[src/rtl/hi_low_solver_if.sv]
// Guess/response link between the hi/low solver (master) and the game (slave).
// The solver drives guess and guessStrobe; the game answers on hiLowSeg.
interface hi_low_solver_if #(
    parameter int W = 4
);
    logic [W-1:0] guess;
    logic         guessStrobe;
    logic [6:0]   hiLowSeg;

    modport master (
        output guess,
        output guessStrobe,
        input  hiLowSeg
    );

    modport slave (
        input  guess,
        input  guessStrobe,
        output hiLowSeg
    );
endinterface

[src/rtl/hi_low_solver.sv]
// Automatic hi/low player: bisects 0..2^W-1 using the game's H/L/I segment response.
// Define SOLVER_SEG_ACTIVE_HIGH_EN to decode hiLowSeg as active-high segments.
module hi_low_solver #(
    parameter int W         = 4,
    parameter int MAX_GUESS = 5,
    parameter int SETTLE    = 3
) (
    input  logic                clk,
    input  logic                reset,
    input  logic                start,
    hi_low_solver_if.master     bus,
    output logic [2:0]          guessCount,
    output logic                done,
    output logic                win,
    output logic                decodeErr
);
`ifdef SOLVER_SEG_ACTIVE_HIGH_EN
    localparam logic [6:0] SEG_H = 7'b1110110;
    localparam logic [6:0] SEG_L = 7'b0111000;
    localparam logic [6:0] SEG_I = 7'b0000110;
`else
    localparam logic [6:0] SEG_H = 7'b0001001;
    localparam logic [6:0] SEG_L = 7'b1000111;
    localparam logic [6:0] SEG_I = 7'b1111001;
`endif

    localparam logic [W:0] HI_INIT     = {1'b0, {W{1'b1}}};
    localparam logic [W:0] BOUND_ONE   = (W+1)'(1);
    localparam logic [2:0] MAX_CNT     = 3'(MAX_GUESS);
    localparam logic [3:0] SETTLE_LAST = 4'(SETTLE - 1);

    typedef enum logic [2:0] {
        S_IDLE   = 3'd0,
        S_DRIVE  = 3'd1,
        S_WAIT   = 3'd2,
        S_SAMPLE = 3'd3,
        S_DONE   = 3'd4,
        S_ERR    = 3'd5
    } state_t;

    typedef enum logic [1:0] {
        RESP_UNKNOWN = 2'd0,
        RESP_H       = 2'd1,
        RESP_L       = 2'd2,
        RESP_I       = 2'd3
    } resp_t;

    state_t     state_r;
    logic [W:0] lo_r;
    logic [W:0] hi_r;
    logic [W:0] mid_s;
    logic [3:0] settle_r;
    resp_t      resp_s;

    // Midpoint in W+1 bits so lo+hi never overflows.
    always_comb begin
        mid_s = (lo_r + hi_r) >> 1;
    end

    // Classify the game response.
    always_comb begin
        if (bus.hiLowSeg == SEG_I) begin
            resp_s = RESP_I;
        end else if (bus.hiLowSeg == SEG_H) begin
            resp_s = RESP_H;
        end else if (bus.hiLowSeg == SEG_L) begin
            resp_s = RESP_L;
        end else begin
            resp_s = RESP_UNKNOWN;
        end
    end

    // Solver FSM with registered outputs.
    always_ff @(posedge clk) begin
        if (reset) begin
            state_r         <= S_IDLE;
            lo_r            <= '0;
            hi_r            <= HI_INIT;
            settle_r        <= 4'd0;
            bus.guess       <= '0;
            bus.guessStrobe <= 1'b0;
            guessCount      <= 3'd0;
            done            <= 1'b0;
            win             <= 1'b0;
            decodeErr       <= 1'b0;
        end else begin
            case (state_r)
                S_IDLE: begin
                    bus.guessStrobe <= 1'b0;
                    if (start) begin
                        lo_r       <= '0;
                        hi_r       <= HI_INIT;
                        guessCount <= 3'd0;
                        done       <= 1'b0;
                        win        <= 1'b0;
                        decodeErr  <= 1'b0;
                        state_r    <= S_DRIVE;
                    end
                end
                S_DRIVE: begin
                    bus.guess       <= mid_s[W-1:0];
                    bus.guessStrobe <= 1'b1;
                    guessCount      <= guessCount + 3'd1;
                    settle_r        <= 4'd0;
                    state_r         <= S_WAIT;
                end
                S_WAIT: begin
                    bus.guessStrobe <= 1'b0;
                    if (settle_r == SETTLE_LAST) begin
                        state_r <= S_SAMPLE;
                    end else begin
                        settle_r <= settle_r + 4'd1;
                    end
                end
                S_SAMPLE: begin
                    // A bound that would leave the range means the game contradicted itself.
                    case (resp_s)
                        RESP_I: begin
                            win     <= 1'b1;
                            done    <= 1'b1;
                            state_r <= S_DONE;
                        end
                        RESP_H: begin
                            if (mid_s == lo_r) begin
                                done      <= 1'b1;
                                decodeErr <= 1'b1;
                                state_r   <= S_ERR;
                            end else begin
                                hi_r <= mid_s - BOUND_ONE;
                                if (guessCount == MAX_CNT) begin
                                    done    <= 1'b1;
                                    state_r <= S_DONE;
                                end else begin
                                    state_r <= S_DRIVE;
                                end
                            end
                        end
                        RESP_L: begin
                            if (mid_s == hi_r) begin
                                done      <= 1'b1;
                                decodeErr <= 1'b1;
                                state_r   <= S_ERR;
                            end else begin
                                lo_r <= mid_s + BOUND_ONE;
                                if (guessCount == MAX_CNT) begin
                                    done    <= 1'b1;
                                    state_r <= S_DONE;
                                end else begin
                                    state_r <= S_DRIVE;
                                end
                            end
                        end
                        default: begin
                            done      <= 1'b1;
                            decodeErr <= 1'b1;
                            state_r   <= S_ERR;
                        end
                    endcase
                end
                S_DONE, S_ERR: begin
                    // Holding start high parks here; no automatic replay.
                    if (!start) begin
                        done      <= 1'b0;
                        win       <= 1'b0;
                        decodeErr <= 1'b0;
                        state_r   <= S_IDLE;
                    end
                end
                default: begin
                    state_r <= S_IDLE;
                end
            endcase
        end
    end
endmodule

[src/flat_wrapper.sv]
// flat-port wrapper written by rule: the top's interface ports become plain ports
module hi_low_solver_flat 
#(
    parameter int W         = 4,
    parameter int MAX_GUESS = 5,
    parameter int SETTLE    = 3
)
  (clk, reset, start, guessCount, done, win, decodeErr, bus_guess, bus_guessStrobe, bus_hiLowSeg);
  hi_low_solver_if #(.W(W)) bus_i ();
  input  logic clk;
  input  logic reset;
  input  logic start;
  output logic [2:0] guessCount;
  output logic done;
  output logic win;
  output logic decodeErr;
  output wire logic [$bits(bus_i.guess)-1:0] bus_guess;
  output wire logic [$bits(bus_i.guessStrobe)-1:0] bus_guessStrobe;
  input wire logic [$bits(bus_i.hiLowSeg)-1:0] bus_hiLowSeg;
  assign bus_guess = bus_i.guess;
  assign bus_guessStrobe = bus_i.guessStrobe;
  assign bus_i.hiLowSeg = bus_hiLowSeg;
  hi_low_solver #(.W(W), .MAX_GUESS(MAX_GUESS), .SETTLE(SETTLE)) u_core (.clk(clk), .reset(reset), .start(start), .bus(bus_i), .guessCount(guessCount), .done(done), .win(win), .decodeErr(decodeErr));
endmodule
[config.mk]
export PLATFORM = ihp-sg13g2
export DESIGN_NAME = hi_low_solver_flat
export DESIGN_NICKNAME = d
export VERILOG_FILES = /design/src/rtl/hi_low_solver_if.sv /design/src/rtl/hi_low_solver.sv /design/src/flat_wrapper.sv
export SDC_FILE = /design/constraint.sdc
export NUM_CORES = 1
export LEC_CHECK = 0
export ABC_AREA = 1
export BUFFER_PORTS_ARGS = -buffer_cell sg13g2_buf_2
export CORE_MARGIN = 35
export CORE_UTILIZATION = 40
export CTS_CLUSTER_DIAMETER = 30
export DETAILED_ROUTE_END_ITERATION = 16
export GPL_TIMING_DRIVEN = 0
export PLACE_DENSITY = 0.64
export SETUP_SLACK_MARGIN = 0.05
export SLEW_MARGIN = 10
export SYNTH_ARGS = -nofsm -noshare
export SYNTH_HDL_FRONTEND = slang
export SYNTH_SLANG_ARGS = --single-unit
[constraint.sdc]
create_clock -name clk -period 2.7 [get_ports clk]
set_clock_uncertainty 0.2 [all_clocks]
set_input_delay 0.405 -clock clk [delete_from_list [all_inputs] [get_ports clk]]
set_output_delay 0.405 -clock clk [all_outputs]
set_load 0.05 [all_outputs]
# --- Yosys cells after proc, flatten, opt, wreduce, memory -nomap -nowiden ---
# Index checks and enable logic that the tools add are counted.
# Widths: inputs -> output; s select.
totals:
  input_bits: 10
  elab_cells: 95
  reg_bits: 28
  output_inout_bits: 11
op_classes:
  reduce_logical: 16
  add_sub_neg: 5
  n_eq_ne: 27
  muxes: 37
ops:
  columns: ["cell", "count"]
  rows:
  - ["$mux 5", 6]
  - ["$mux 3", 7]
  - ["$pmux 5 s2", 2]
  - ["$pmux 3 s5", 1]
  - ["$eq 7x7->1 const B", 2]
  - ["$ne 2x2->1 const B", 6]
  - ["$pmux 1 s3", 4]
  - ["$reduce_and 4->1", 3]
  - ["$eq 4x5->1", 2]
  - ["$eq 3x3->1 const B", 3]
  - ["$pmux 3 s3", 1]
  - ["$mux 1", 8]
  - ["$ne 2x1->1 const B", 4]
  - ["$pmux 4 s2", 1]
  - ["$reduce_bool 2->1", 4]
  - ["$eq 7x4->1 const B", 1]
  - ["$eq 3x2->1 const B", 2]
  - ["$mux 2", 3]
  - ["$ne 3x2->1 const B", 2]
  - ["$pmux 3 s2", 1]
  - ["$reduce_and 3->1", 2]
  - ["$reduce_and 6->1", 1]
  - ["$add 4x1->5 const B", 1]
  - ["$add 5x5->5", 1]
  - ["other kinds (13)", 17]

# --- Logic depth before layout (Yosys ltp) ---
# Gate-level depths: netlist of the first run.
logic_depth:
  depth_word: 7
  ltp_mapped: 16

# --- Worst setup path after synthesis of the first run ---
# No wires, ideal clock.
synth_path:
  kind: "input port to flip-flop"
  from: "in bus_hiLowSeg[3]"
  to: "reg u_core.hi_r[2]"
  required_ns: 2.371
  t_arrival_ns: 1.348
  path_stages: 8
  path_slack_ns: 1.023
  cell_sequence: "nand2_1 > nor3_1 > inv_1 > nor4_1 > nand3_1 > nand2_2 > a21oi_1 > o21ai_1"
synth_between:
  elab_chain_len: 7
synth_lines:
  columns: ["item", "line_no", "rtl"]
  rows:
  - ["from (decl)", "flat_wrapper.sv:19", "input wire logic [$bits(bus_i.hiLowSeg)-1:0] bus_hiLowSeg;"]
  - ["$eq 7x7->1", "hi_low_solver.sv:66", "end else if (bus.hiLowSeg == SEG_L) begin"]
  - ["$mux 2", "hi_low_solver.sv:66", null]
  - ["$mux 2", "hi_low_solver.sv:64", "end else if (bus.hiLowSeg == SEG_H) begin"]
  - ["$mux 2 *", "hi_low_solver.sv:62", "if (bus.hiLowSeg == SEG_I) begin"]
  - ["$eq 2x1->1 *", "hi_low_solver.sv:117", "case (resp_s)"]
  - ["$ne 2x1->1 (no line) *", null, null]
  - ["$reduce_and 4->1 (no line) *", null, null]
  - ["to (signal assigned)", "hi_low_solver.sv:129", "hi_r <= mid_s - BOUND_ONE;"]
  - ["to (decl)", "hi_low_solver.sv:50", "logic [W:0] hi_r;"]
# Mark *: on every way between the ends. The rest lies on a longest branch, timed or not.
# A chain may end at the register's enable or synchronous reset.

# --- Worst setup path in the final report of the first run ---
layout_path:
  from: "reg u_core.lo_r[2]"
  to: "reg u_core.hi_r[2]"
layout_between:
  elab_chain_len: 5
layout_lines:
  columns: ["item", "line_no", "rtl"]
  rows:
  - ["from (decl)", "hi_low_solver.sv:49", "logic [W:0] lo_r;"]
  - ["from (signal assigned)", "hi_low_solver.sv:144", "lo_r <= mid_s + BOUND_ONE;"]
  - ["$add 5x5->5", "hi_low_solver.sv:57", "mid_s = (lo_r + hi_r) >> 1;"]
  - ["$sub 4x1->5", "hi_low_solver.sv:129", null]
  - ["$mux 5", "hi_low_solver.sv:124", "if (mid_s == lo_r) begin"]
  - ["$mux 5", "hi_low_solver.sv:117", null]
  - ["$pmux 5 s2", "hi_low_solver.sv:87", "case (state_r)"]
# Parallel ways exist; a longest one is shown, timed or not. The select of a mux whose other input is x is not followed.

==> impl_summary.md, run 1 <==
Routing
For this block, the initial DRC count from the detailed router was between 90 and 100. Wires add up to just over 6000 microns. The remaining antenna violation count after routing is 0.

After detailed routing, the wire length on Metal2 is between 3000 and 4000 microns. The number of DRC violations after detailed routing is 0. After detailed routing, the Metal3 layer carries roughly 2500 microns of wire. Using the TritonRoute via totals, the vias-per-cell ratio works out to roughly 5.3. The amount of wire on Metal4 after detailed routing is approximately 23 microns. The via count of the routed design is about 1700. The routed wirelength normalized by instance count is about 19 microns. The first detailed-routing pass ran for 4 iterations.

STA
The number of max-fanout violations in the final report was 0. The number of endpoints with negative hold slack in the final report is 0. The post-route minimum period is around 1900 ps. The setup slack after layout is roughly 790 ps. The slew at the pin with the worst max-slew slack is around 500 ps. The worst hold slack is 93.47 ps.

The final period utilization is 0.7063. Static timing analysis puts the maximum clock frequency at approximately 520 MHz. The max-slew violation count is 0. Setup violations remaining at the end of the flow were counted as 0. The headroom to the max-slew limit is 0.8000.

Adding up every negative setup slack in the final design gives 0 ps. Setup repair after global routing left no endpoint under its margin.

Synthesis
The commonest cells after synthesis are 46 x inv_1, 35 x nor2_1, 31 x nand2_1, 28 x dfrbpq_1, 27 x a21oi_1. The number of warnings printed during yosys synthesis is 1. The synthesized netlist occupies a cell area of 0.003326 sq mm. The number of instances in the synthesized netlist is 266.

inv_1 is the most common cell in the netlist. A synthesized cell averages 12.50 sq um. The library cell with the largest summed area after synthesis is dfrbpq_1. The post-synthesis sequential element count is 28. The area fraction of the dominant cell type after synthesis is 0.4124. The primary flip-flop cell chosen by synthesis mapping is dfrbpq_1. The share of the Yosys chip area taken by registers is 0.4124. The count of distinct cell types in the synthesized netlist is 24. Yosys attributes the largest share of cell area to dfrbpq_1 41%, nor2_1 7.6%, inv_1 7.5%.

Worst setup path
For the worst setup path, the data arrival time is 1790 ps. The endpoint class of the critical path is a register. The worst path required time is ~2600 ps. The critical path starts at u_core.lo_r[2]. The critical path ends at u_core.hi_r[2]. The kind of launch point of the worst setup path is a register. The slowest stage of the critical path is the dfrbpq_1 cell. The destination of the worst register-to-register timing path is u_core.hi_r[2]. The largest stage delay on the critical path is 250 ps. The worst reg2reg path startpoint is u_core.lo_r[2]. The critical path in this run is classified as reg -> reg. In this design, the critical path's most frequently occurring cell is nand2_2. The maximum fanout encountered on the critical timing path is 6.

In this run the register-to-register setup slack is 790 ps. The path depth of the worst reg2reg path is 12. The signal on the critical path passes through xor2_1 -> nand2_2 -> nand3_1 -> nand2_2 -> nand2_2 -> nand2_2 -> nor2b_2 -> nand3_1 -> nand3_1 -> nand2_2 -> a21oi_1 -> o21ai_1.

Cells and area
From synthesis to final layout, the design area changed by 14.13%. The fraction of final layout cells sized beyond drive strength 1 is 0.1340. The net count of the finished layout is ~330.

After filler insertion, the fill cell instance count of the layout stands at about 500. The repair_antennas step left the layout with diodes totalling 0.

Global route
The number of global-route vias before repair was around 1700. The final global-route overflow total is 0. The initial antenna violation count is 0.

The first-pass GRT wire length is a little under 10000 microns. In the global route stage, overall resource usage came out at 0.03220. Entering global routing, the biggest net connects 9 pins.

Placement
The total half-perimeter wirelength after legalization and detailed placement is approximately 5000 microns. The final RePlAce weighted congestion is about 0.47. Timing analysis after detailed placement gives a worst setup slack of between 600 and 700 ps. The number of buffer cells added on primary ports is 19.

Power and ir drop
Power spread over the standard cell area amounts to roughly 440 mW/mm^2. The share of total power consumed by net switching is 0.3960. The relative contribution of sequential cells to total power is 0.449.

The combinational fraction of design power is 0.458. The internal portion of the total power is about 1 mW. The analysis attributes to net switching a power of 0.6645 mW. VDD sags by at most around 3200 uV. The leakage power figure is between 200 and 300 nW. The portion of total power attributed to the clock network is 0.093.

Floorplan
The flow inserted 0 tap cells. The die extent in y is about 160 microns. The die area is ~0.026 sq mm. The count of standard-cell rows is 23. The die is between 150 and 200 microns wide. The placeable core region is about 0.0079 sq mm.

The number of ports placed on the die boundary is 21. For this configuration, the core starts out at a cell density of 0.4217.

Clocking
The number of gates resized after cts is 0. The buffer depth of the longest clock path is 2. TritonCTS built the clock tree. In this run, post-CTS hold repair placed 0 buffers. The buffer cell driving the clock tree root is buf_4. The number of sinks driven by the clock tree is 28.

Once the clock tree was built, the setup fixing pass inserted 0 buffers. The clock latency of the later-clocked register in the worst-skew pair is 200 ps. The clock transition at the registers of the reported paths is 50 ps. The CTS H-tree depth is 2.

Buffers inserted during clock tree synthesis total 5.

Job
The number of max-cap violations is 0.

Hold path
Counting instances, the worst hold path has a depth of 2. The tightest min-delay check is of the reg -> reg type.

Status
The flow ran to the end, and the final reports show no timing, DRC or antenna violations.
power by group through the flow:
| stage | Sequential, mW | Combinational [mW] | Clock, mW |
|---|---|---|---|
| finish | 0.754 | 0.768 | 0.156 |
| detailed placement | 0.763 | 0.768 | 0 |
| global placement | 0.761 | 0.754 | 0 |
| floorplan | 0.824 | 0.524 | 0 |
| global route | 0.763 | 0.862 | 0.176 |
| CTS | 0.754 | 0.772 | 0.163 |
routing by layer:
layer	track usage	vias up	share of wire
Metal1	-	966	-
Metal2	0.08181	711	0.59
Metal3	0.05029	14	0.40
Metal4	0	0	0.0038
Metal5	0	-	0
area by class of cell:
| class | count | area (sq um) | share of cell area |
|---|---|---|---|
| buffer | 3 | 21.77 | 0.005736 |
| timing repair buffer | 23 | 201.4 | 0.05306 |
| inverter | 47 | 257.6 | 0.06788 |
| clock buffer | 5 | 72.58 | 0.01912 |
| multi-input combinational | 187 | 1667 | 0.4393 |
| tie | 28 | 203.2 | 0.05354 |
| sequential | 28 | 1372 | 0.3614 |
through the flow:
step | utilization | area, sq um | total power [mW] | cells
2_1_floorplan | - | 3522 | 1.347 | 293
3_3_place_gp | 0.4684 | 3694 | 1.516 | 312
3_5_place_dp | 0.4721 | 3723 | 1.531 | 316
4_1_cts | 0.4813 | 3796 | 1.690 | 321
5_1_grt | 0.4813 | 3796 | 1.801 | 321
6_report | 0.4813 | 3796 | 1.678 | 321
flip-flops by register name, indices dropped and copies added (netlist names):
signal / flops
u_core.lo_r: 5
u_core.guessCount: 3
u_core.hi_r: 5
u_core.decodeErr: 1
u_core.done: 1
u_core.bus.guessStrobe: 1
u_core.bus.guess: 4
u_core.win: 1
u_core.state_r: 3
u_core.settle_r: 4
critical path, delay by kind of cell, from the launching register on:
kind / cells / cell delay, ps
flops: 1 / 250
simple gates: 9 / 980
compound gates: 2 / 180
xor+xnor: 1 / 170
cell usage in the layout (no fill, tap or decap), drive strengths merged:
master / count
inv: 47
nand2: 46
nor2: 36
buf: 31
dfrbpq: 28
tiehi: 28
a21oi: 27
o21ai: 23
nand3: 18
nor3: 13
nand2b: 6
nor4: 4
nand4: 3
nor2b: 3
xor2: 2
xnor2: 2
and3: 2
a221oi: 1
a21o: 1
kinds of logic (layout without fill, tap and decap cells):
| family | Yosys count | count (layout) | synth area share |
|---|---|---|---|
| AND/OR/NAND/NOR | 131 | 131 | 0.3393 |
| XOR/XNOR | 4 | 4 | 0.01746 |
| AO/OA/AOI/OAI | 52 | 52 | 0.1446 |
| flip-flops | 28 | 28 | 0.4124 |
| buffers and inverters | 50 | 78 | 0.08402 |
| other | 1 | 28 | 0.002182 |
how the worst min path moves through the flow:
stage / startpoint / endpoint / slack, ps
after detailed placement: u_core.win / u_core.win / 80
final: u_core.win / u_core.win / 90
after global routing: u_core.win / u_core.win / 120
after floorplan: u_core.settle_r[3] / u_core.settle_r[3] / 70
after CTS: u_core.win / u_core.win / 100
after global placement: u_core.settle_r[3] / u_core.settle_r[3] / 80
Power figures use the tool's default switching activity.
==> run 2, diff against run 1 <==
clock period = 1.9 ns   (was 2.7 ns; I/O delays follow)
==> impl_summary.md, run 2 (same netlist as run 1, synthesis figures left out) <==
Status
The flow ran to the end, and the final reports show no timing, DRC or antenna violations.

Routing
In this run the remaining antenna-violating nets after routing total 0. The via count of the routed design is about 1700. The via count normalized by instance count is about 5.1. Dividing the detail-routed wire length by the instance count gives ~19 microns. The final routed wirelength across all metal layers is roughly 6500 microns.

For this block, the initial DRC count from the detailed router was ~110. After detailed routing, the number of remaining DRC violations is 0. For this run, the detailed router's first-pass iteration total came to 4.

Power and ir drop
The leakage power figure is roughly 250 nW. The ratio of total power to cell area is 633.6 mW/mm^2. Across the VDD grid, the largest voltage drop is between 4000 and 5000 uV. The total chip power is roughly 2.5 mW.

Cells and area
In the layout the commonest cells are 46 x inv_1, 35 x nor2_1, 28 x nand2_1, 28 x tiehi, 24 x a21oi_1. The area of the multi-input gates is between 0.0015 and 0.002 sq mm. The number of diodes added for antenna fixing is 0. The layout overhead on the synthesized area is 19.80%. With fillers left out, the area of the finished cells amounts to approximately 0.004 sq mm. In the final layout, the share of cells above drive strength 1 is 0.1805. The layout has 509 filler cells. Once layout is complete, the utilization of the core stands at 0.5052. For this run, the post-layout net count is 350. In the final layout, the registers with the most flip-flops are u_core.hi_r x5, u_core.lo_r x5.

Leaving out fill and tap cells, the most frequent cell in the layout is inv_1. The area used by sequential logic in the layout is 0.001383 sq mm.

Worst setup path
Counting stages on the worst path, the most repeated cell is nand3_1. Walking the worst path, the cells encountered are xor2_1 -> nand2_2 -> nand2_2 -> nand2_2 -> nand3_1 -> buf_1 -> nand3_1 -> nand3_1 -> nand3_1 -> buf_2 -> nand2b_1 -> a21oi_1. STA puts the critical path data required time at around 1800 ps. The worst setup path is of the reg -> reg kind. On the critical path, the stage with the largest delay is an instance of dfrbpq_2.

The endpoint class of the critical path is a register. The kind of launch point of the worst setup path is a register. The largest stage delay on the critical path is 230 ps. For the worst setup path, the data arrival time is between 1500 and 2000 ps. The maximum fanout encountered on the critical timing path is 6.

Job
Across the run, the number of max-cap violations was 0.

STA
The slew at the pin with the worst max-slew slack is roughly 510 ps. Static timing analysis puts the maximum clock frequency at ~560 MHz. Setup repair after global routing could not meet its margin everywhere. The number of endpoints with negative hold slack in the final report came to 0. The total setup violations reported at the end of the flow is 0. For the finished layout, the period the worst path requires is about 1800 ps.

In the finished design, the share of the clock period the worst path needs comes to 0.9435. The total negative slack for setup checks is 0 ps. The worst pin sits at a relative slew slack of 0.7974. The max-slew violation count is 0. The setup slack after layout is between 100 and 150 ps.

The number of max-fanout violations in the final report is 0.

Global route
Across every metal layer, demand over resource in global routing totals 0.03250. For this run the aggregate overflow at the end of global routing stands at 0. The initial antenna violation count is 0. The maximum number of pins on one net before global-route repair is 9. The number of global-route vias before repair is roughly 1700. The first global-routing pass estimated a little under 10000 microns of wire.

Clocking
Clock-pin slew was measured on the worst setup and hold paths at about 60 ps. The number of sinks driven by the clock tree is 28. The clock latency of the later-clocked register in the worst-skew pair is 200 ps. The number of CTS-inserted buffers is 5. Counting along the longest clock path gives a buffer depth of 2.

TritonCTS built the clock tree. The buffer cell driving the clock tree root is buf_4. The cts-stage hold buffer count is 0.

The CTS H-tree depth is 2.

Floorplan
The overall die width is roughly 160 microns. During I/O placement, the number of pins put on the boundary was 21. The initial utilization of the core area, before any placement, comes to 0.4217. The placeable core region is slightly below 0.008 sq mm. The die extent in y is around 160 microns. The die area is 0.02598 sq mm. The flow inserted 0 tap cells. The count of standard-cell rows is 23.

Placement
In this run the cell area measured after placement is ~0.0037 sq mm. The final RePlAce weighted congestion is 0.4694. In this run the tool buffered the top-level ports with 19 buffer cells. The post-placement setup slack is -40.66 ps. The total half-perimeter wirelength after legalization and detailed placement is just over 5000 microns.

Hold path
The class of the most critical hold timing path is reg -> reg.
## run 2: cell types whose count changed in the layout (fill, tap and decap cells not counted), sizes merged
cell,before,now
buf,31,48
## run 2: metal layers
metal / vias up / part of all wire / global-route usage / wire (microns)
Metal5: - / 0 / 0 / 0
Metal4: 0 / 0.0062 / 0 / 40
Metal3: 13 / 0.39 / 0.05056 / 2498
Metal2: 719 / 0.61 / 0.08283 / 3933
Metal1: 1004 / - / - / -
## run 2: stage by stage
stage	hold slack [ps]	cells
2_1_floorplan	69.66	293
3_3_place_gp	82.73	312
3_5_place_dp	80.99	316
4_1_cts	96.92	325
5_1_grt	123.3	338
6_report	93.62	338
## run 2: power by group
group	internal [mW]	total, mW	switching (mW)
clock	0.0976	0.223	0.125
sequential	0.999	1.08	0.0763
combinational	0.429	1.23	0.798
## run 2: critical path, delay by kind of cell, from the launching register on
family                 cells  cell delay [ps]
AO/OA/AOI/OAI              1               60
AND/OR/NAND/NOR            8              770
XOR/XNOR                   1              170
flip-flops                 1              230
buffers and inverters      2              230
## run 2: cell type report
class | count | area share
sequential | 28 | 0.3470
clock buffer | 5 | 0.01821
multi-input combinational | 187 | 0.4299
buffer | 3 | 0.005464
tie | 28 | 0.05100
timing repair buffer | 40 | 0.08288
inverter | 47 | 0.06557
## run 2: timing repair
item                                    in CTS  in global routing
endpoints found under the setup margin       5                 14
setup buffers                                4                 13
pin swaps                                    2                 11
resized for setup                            0                 18
## run 2: path summary, 6_finish.rpt
path / end / from / cells after the start / slack [ps]
setup / recovery: u_core.hi_r[4] / u_core.lo_r[2] / 12 / 110
hold / removal: u_core.win / u_core.win / 2 / 90
setup reg to reg: u_core.hi_r[4] / u_core.lo_r[2] / 12 / 110
hold reg to reg: u_core.win / u_core.win / 2 / 90
==> run 3, diff against run 2 <==
CORE_UTILIZATION = 35   (was 40)
PLACE_DENSITY = 0.58   (was 0.64)
==> impl_summary.md, run 3 (same netlist as run 1, synthesis figures left out) <==
Worst setup path
STA classifies the critical path startpoint as a register. Among the stages of the critical path, the cell type that occurs most often is nand2_2. The critical path class is reg -> reg. The worst path buffer plus inverter count is 1.

The maximum fanout encountered on the critical timing path is 6. The worst path required time is about 1800 ps. The critical path goes through xor2_1 -> nand2_2 -> nand2_2 -> nand2_2 -> buf_1 -> nand3_1 -> nand2_1 -> nor2b_2 -> nand3_1 -> nand2_2 -> nand2_2 -> nand2_2 -> nor2_1 -> nor3_2. The largest single stage delay on the critical path is 220 ps. The kind of cell with the highest combined delay on the critical path is simple AND/OR/NAND/NOR gates. The endpoint arrival time on the critical path is 1630 ps.

STA classifies the critical path endpoint as a register. The slowest cell on the critical path is dfrbpq_2.

Placement
The post-placement setup slack is -29.69 ps. After detailed placement, the total cell area comes to ~0.0037 sq mm. Buffers placed on the I/O ports in this run total 19. Once detailed placement completed, the half-perimeter wirelength came to between 5000 and 6000 microns. Routability-driven placement finished with a final weighted congestion of about 0.48.

STA
The maximum clock frequency is between 500 and 600 MHz. The final period utilization is 0.9294. Measured against its own limit, the worst slew margin works out to 0.7861.

The setup slack after layout is about 130 ps. The number of max-fanout violations in the final report is 0. Setup violations remaining at the end of the flow were counted as 0. Hold is met by 93.93 ps.

The slew at the pin with the worst max-slew slack is 536.2 ps. The number of endpoints with negative hold slack in the final report is 0. The max-slew violation count was 0. Setup repair after global routing could not meet its margin everywhere. The worst path needs roughly 1800 ps of the cycle, external delays included.

Floorplan
The die area is 0.02805 sq mm. The starting density of the core is 0.3612. The placeable core region is 0.009208 sq mm.

The initialized floorplan defines 25 standard-cell rows. The die extent in y is roughly 170 microns. The overall die width is between 150 and 200 microns.

The number of well-tap cells placed is 0. 21 I/O pins were placed.

Global route
The first-pass GRT wire length is 10160 microns. The total routing usage reported by global routing is 0.03030. The initial antenna violation count is 0. The maximum number of pins on one net before global-route repair is 9. The number of global-route vias before repair is 1774. The final global-route overflow total is 0.

Hold path
The worst hold path belongs to the class reg -> reg.

Cells and area
The final cell area excluding filler cells is approximately 0.0040 sq mm. The layout overhead on the synthesized area is 21.28%. The number of fill cells is approximately 630. The number of diodes added for antenna fixing is 0. The top cell types in the final layout, fill and taps aside, are 46 x inv_1, 30 x nor2_1, 29 x nand2_1. The library cell used most frequently in the layout, excluding fill and tap cells, is inv_1.

The fraction of final layout cells sized beyond drive strength 1 is 0.1935. The largest registers in the layout are u_core.hi_r x5, u_core.lo_r x5. In the final design database the tool counted 353 nets.

Clocking
Clock latency on the worst-skew pair, taken at its later pin, is about 200 ps. The buffer depth of the longest clock path is 2. The clock transition at the registers of the reported paths is approximately 50 ps.

The CTS tree is done. The clock drives 28 sinks. TritonCTS created 5 clock buffers. The CTS H-tree depth is 2. The buffer cell driving the clock tree root is buf_4.

Status
The run finished with clean final reports.

Routing
For this run, the detailed router's first-pass iteration total came to 4. The number of DRC violations after detailed routing is 0. Dividing the detail-routed via count by the number of cells gives around 5.3.

After detailed routing, the average wire length per cell comes to about 19 microns. Summed over all layers, the routed wires come to ~6500 microns. The remaining antenna violation count after routing is 0. The via count of the routed design is 1824.

The first routing iteration left 87 violations.

Power and ir drop
The portion of total power attributed to the clock network is 0.086. Total power for the finished layout comes to roughly 2.5 mW. The internal portion of the total power is 1.536 mW. Across the VDD grid, the largest voltage drop is 5088 uV. The share of total power dissipated in sequential elements is 0.423.

The ratio of total power to cell area is 630.8 mW/mm^2. The leakage power figure is between 300 and 400 nW. For this design the total switching power over the nets is slightly above 1 mW. Of the total power, combinational logic draws 0.491.

Of the total power, the share spent switching nets is 0.3961.

Job
The tool flagged a number of max-cap violations equal to 0.
==> run 3: cell types whose count changed in the layout (fill, tap and decap cells not counted), sizes merged <==
cell  change
buf       +3
==> run 3: timing repair <==
action / CTS / global route
gates resized for setup: 0 / 22
hold buffers: 0 / 0
endpoints found under the setup margin: 9 / 14
setup buffers: 3 / 17
pin swaps: 2 / 9
==> run 3: worst paths after layout <==
path	start	endpoint	slack, ps	cells past startpoint
hold / removal	u_core.settle_r[3]	u_core.settle_r[3]	90	2
hold reg to reg	u_core.settle_r[3]	u_core.settle_r[3]	90	2
setup / recovery	u_core.lo_r[2]	u_core.lo_r[1]	130	14
setup reg to reg	u_core.lo_r[2]	u_core.lo_r[1]	130	14
==> run 3: cell type report <==
class | count | area (sq um) | area share
plain buffers | 3 | 21.77 | 0.005398
flip-flops and latches | 28 | 1383 | 0.3428
clock buffers | 5 | 72.58 | 0.01799
multi-input cells | 187 | 1735 | 0.4300
repair buffers | 43 | 357.4 | 0.08862
inverters | 47 | 261.3 | 0.06478
tie cells | 28 | 203.2 | 0.05038
==> run 3: worst register-to-register path, stage by stage (launching register included) <==
cell and delay, ps:
dfrbpq_2 220, xor2_1 160, nand2_2 120, nand2_2 50, nand2_2 90, buf_1 90, nand3_1 40, nand2_1 80
nor2b_2 60, nand3_1 150, nand2_2 70, nand2_2 60, nand2_2 100, nor2_1 70, nor3_2 80
==> run 3: layer usage <==
metal	part of all wire	GRT usage	wire (microns)
Metal3	0.39	0.04658	2538
Metal5	0	0	0
Metal2	0.58	0.07785	3782
Metal4	0.023	0	151
==> run 3: power by group through the flow <==
stage                     clock network [mW]  logic, mW  registers [mW]
after floorplan                            0      0.744            1.17
after global placement                     0       1.08            1.08
after global routing                   0.252       1.40            1.09
after detailed placement                   0       1.11            1.09
after CTS                              0.235       1.13            1.07
final                                  0.219       1.25            1.08
==> run 3: per-stage QoR <==
step,util,setup TNS [ps],cells
detailed placement,0.4043,-63.57,316
CTS,0.4148,0,324
global route,0.4380,-0.6217,341
global placement,0.4012,-43.87,312
floorplan,-,0,293
finish,0.4380,0,341
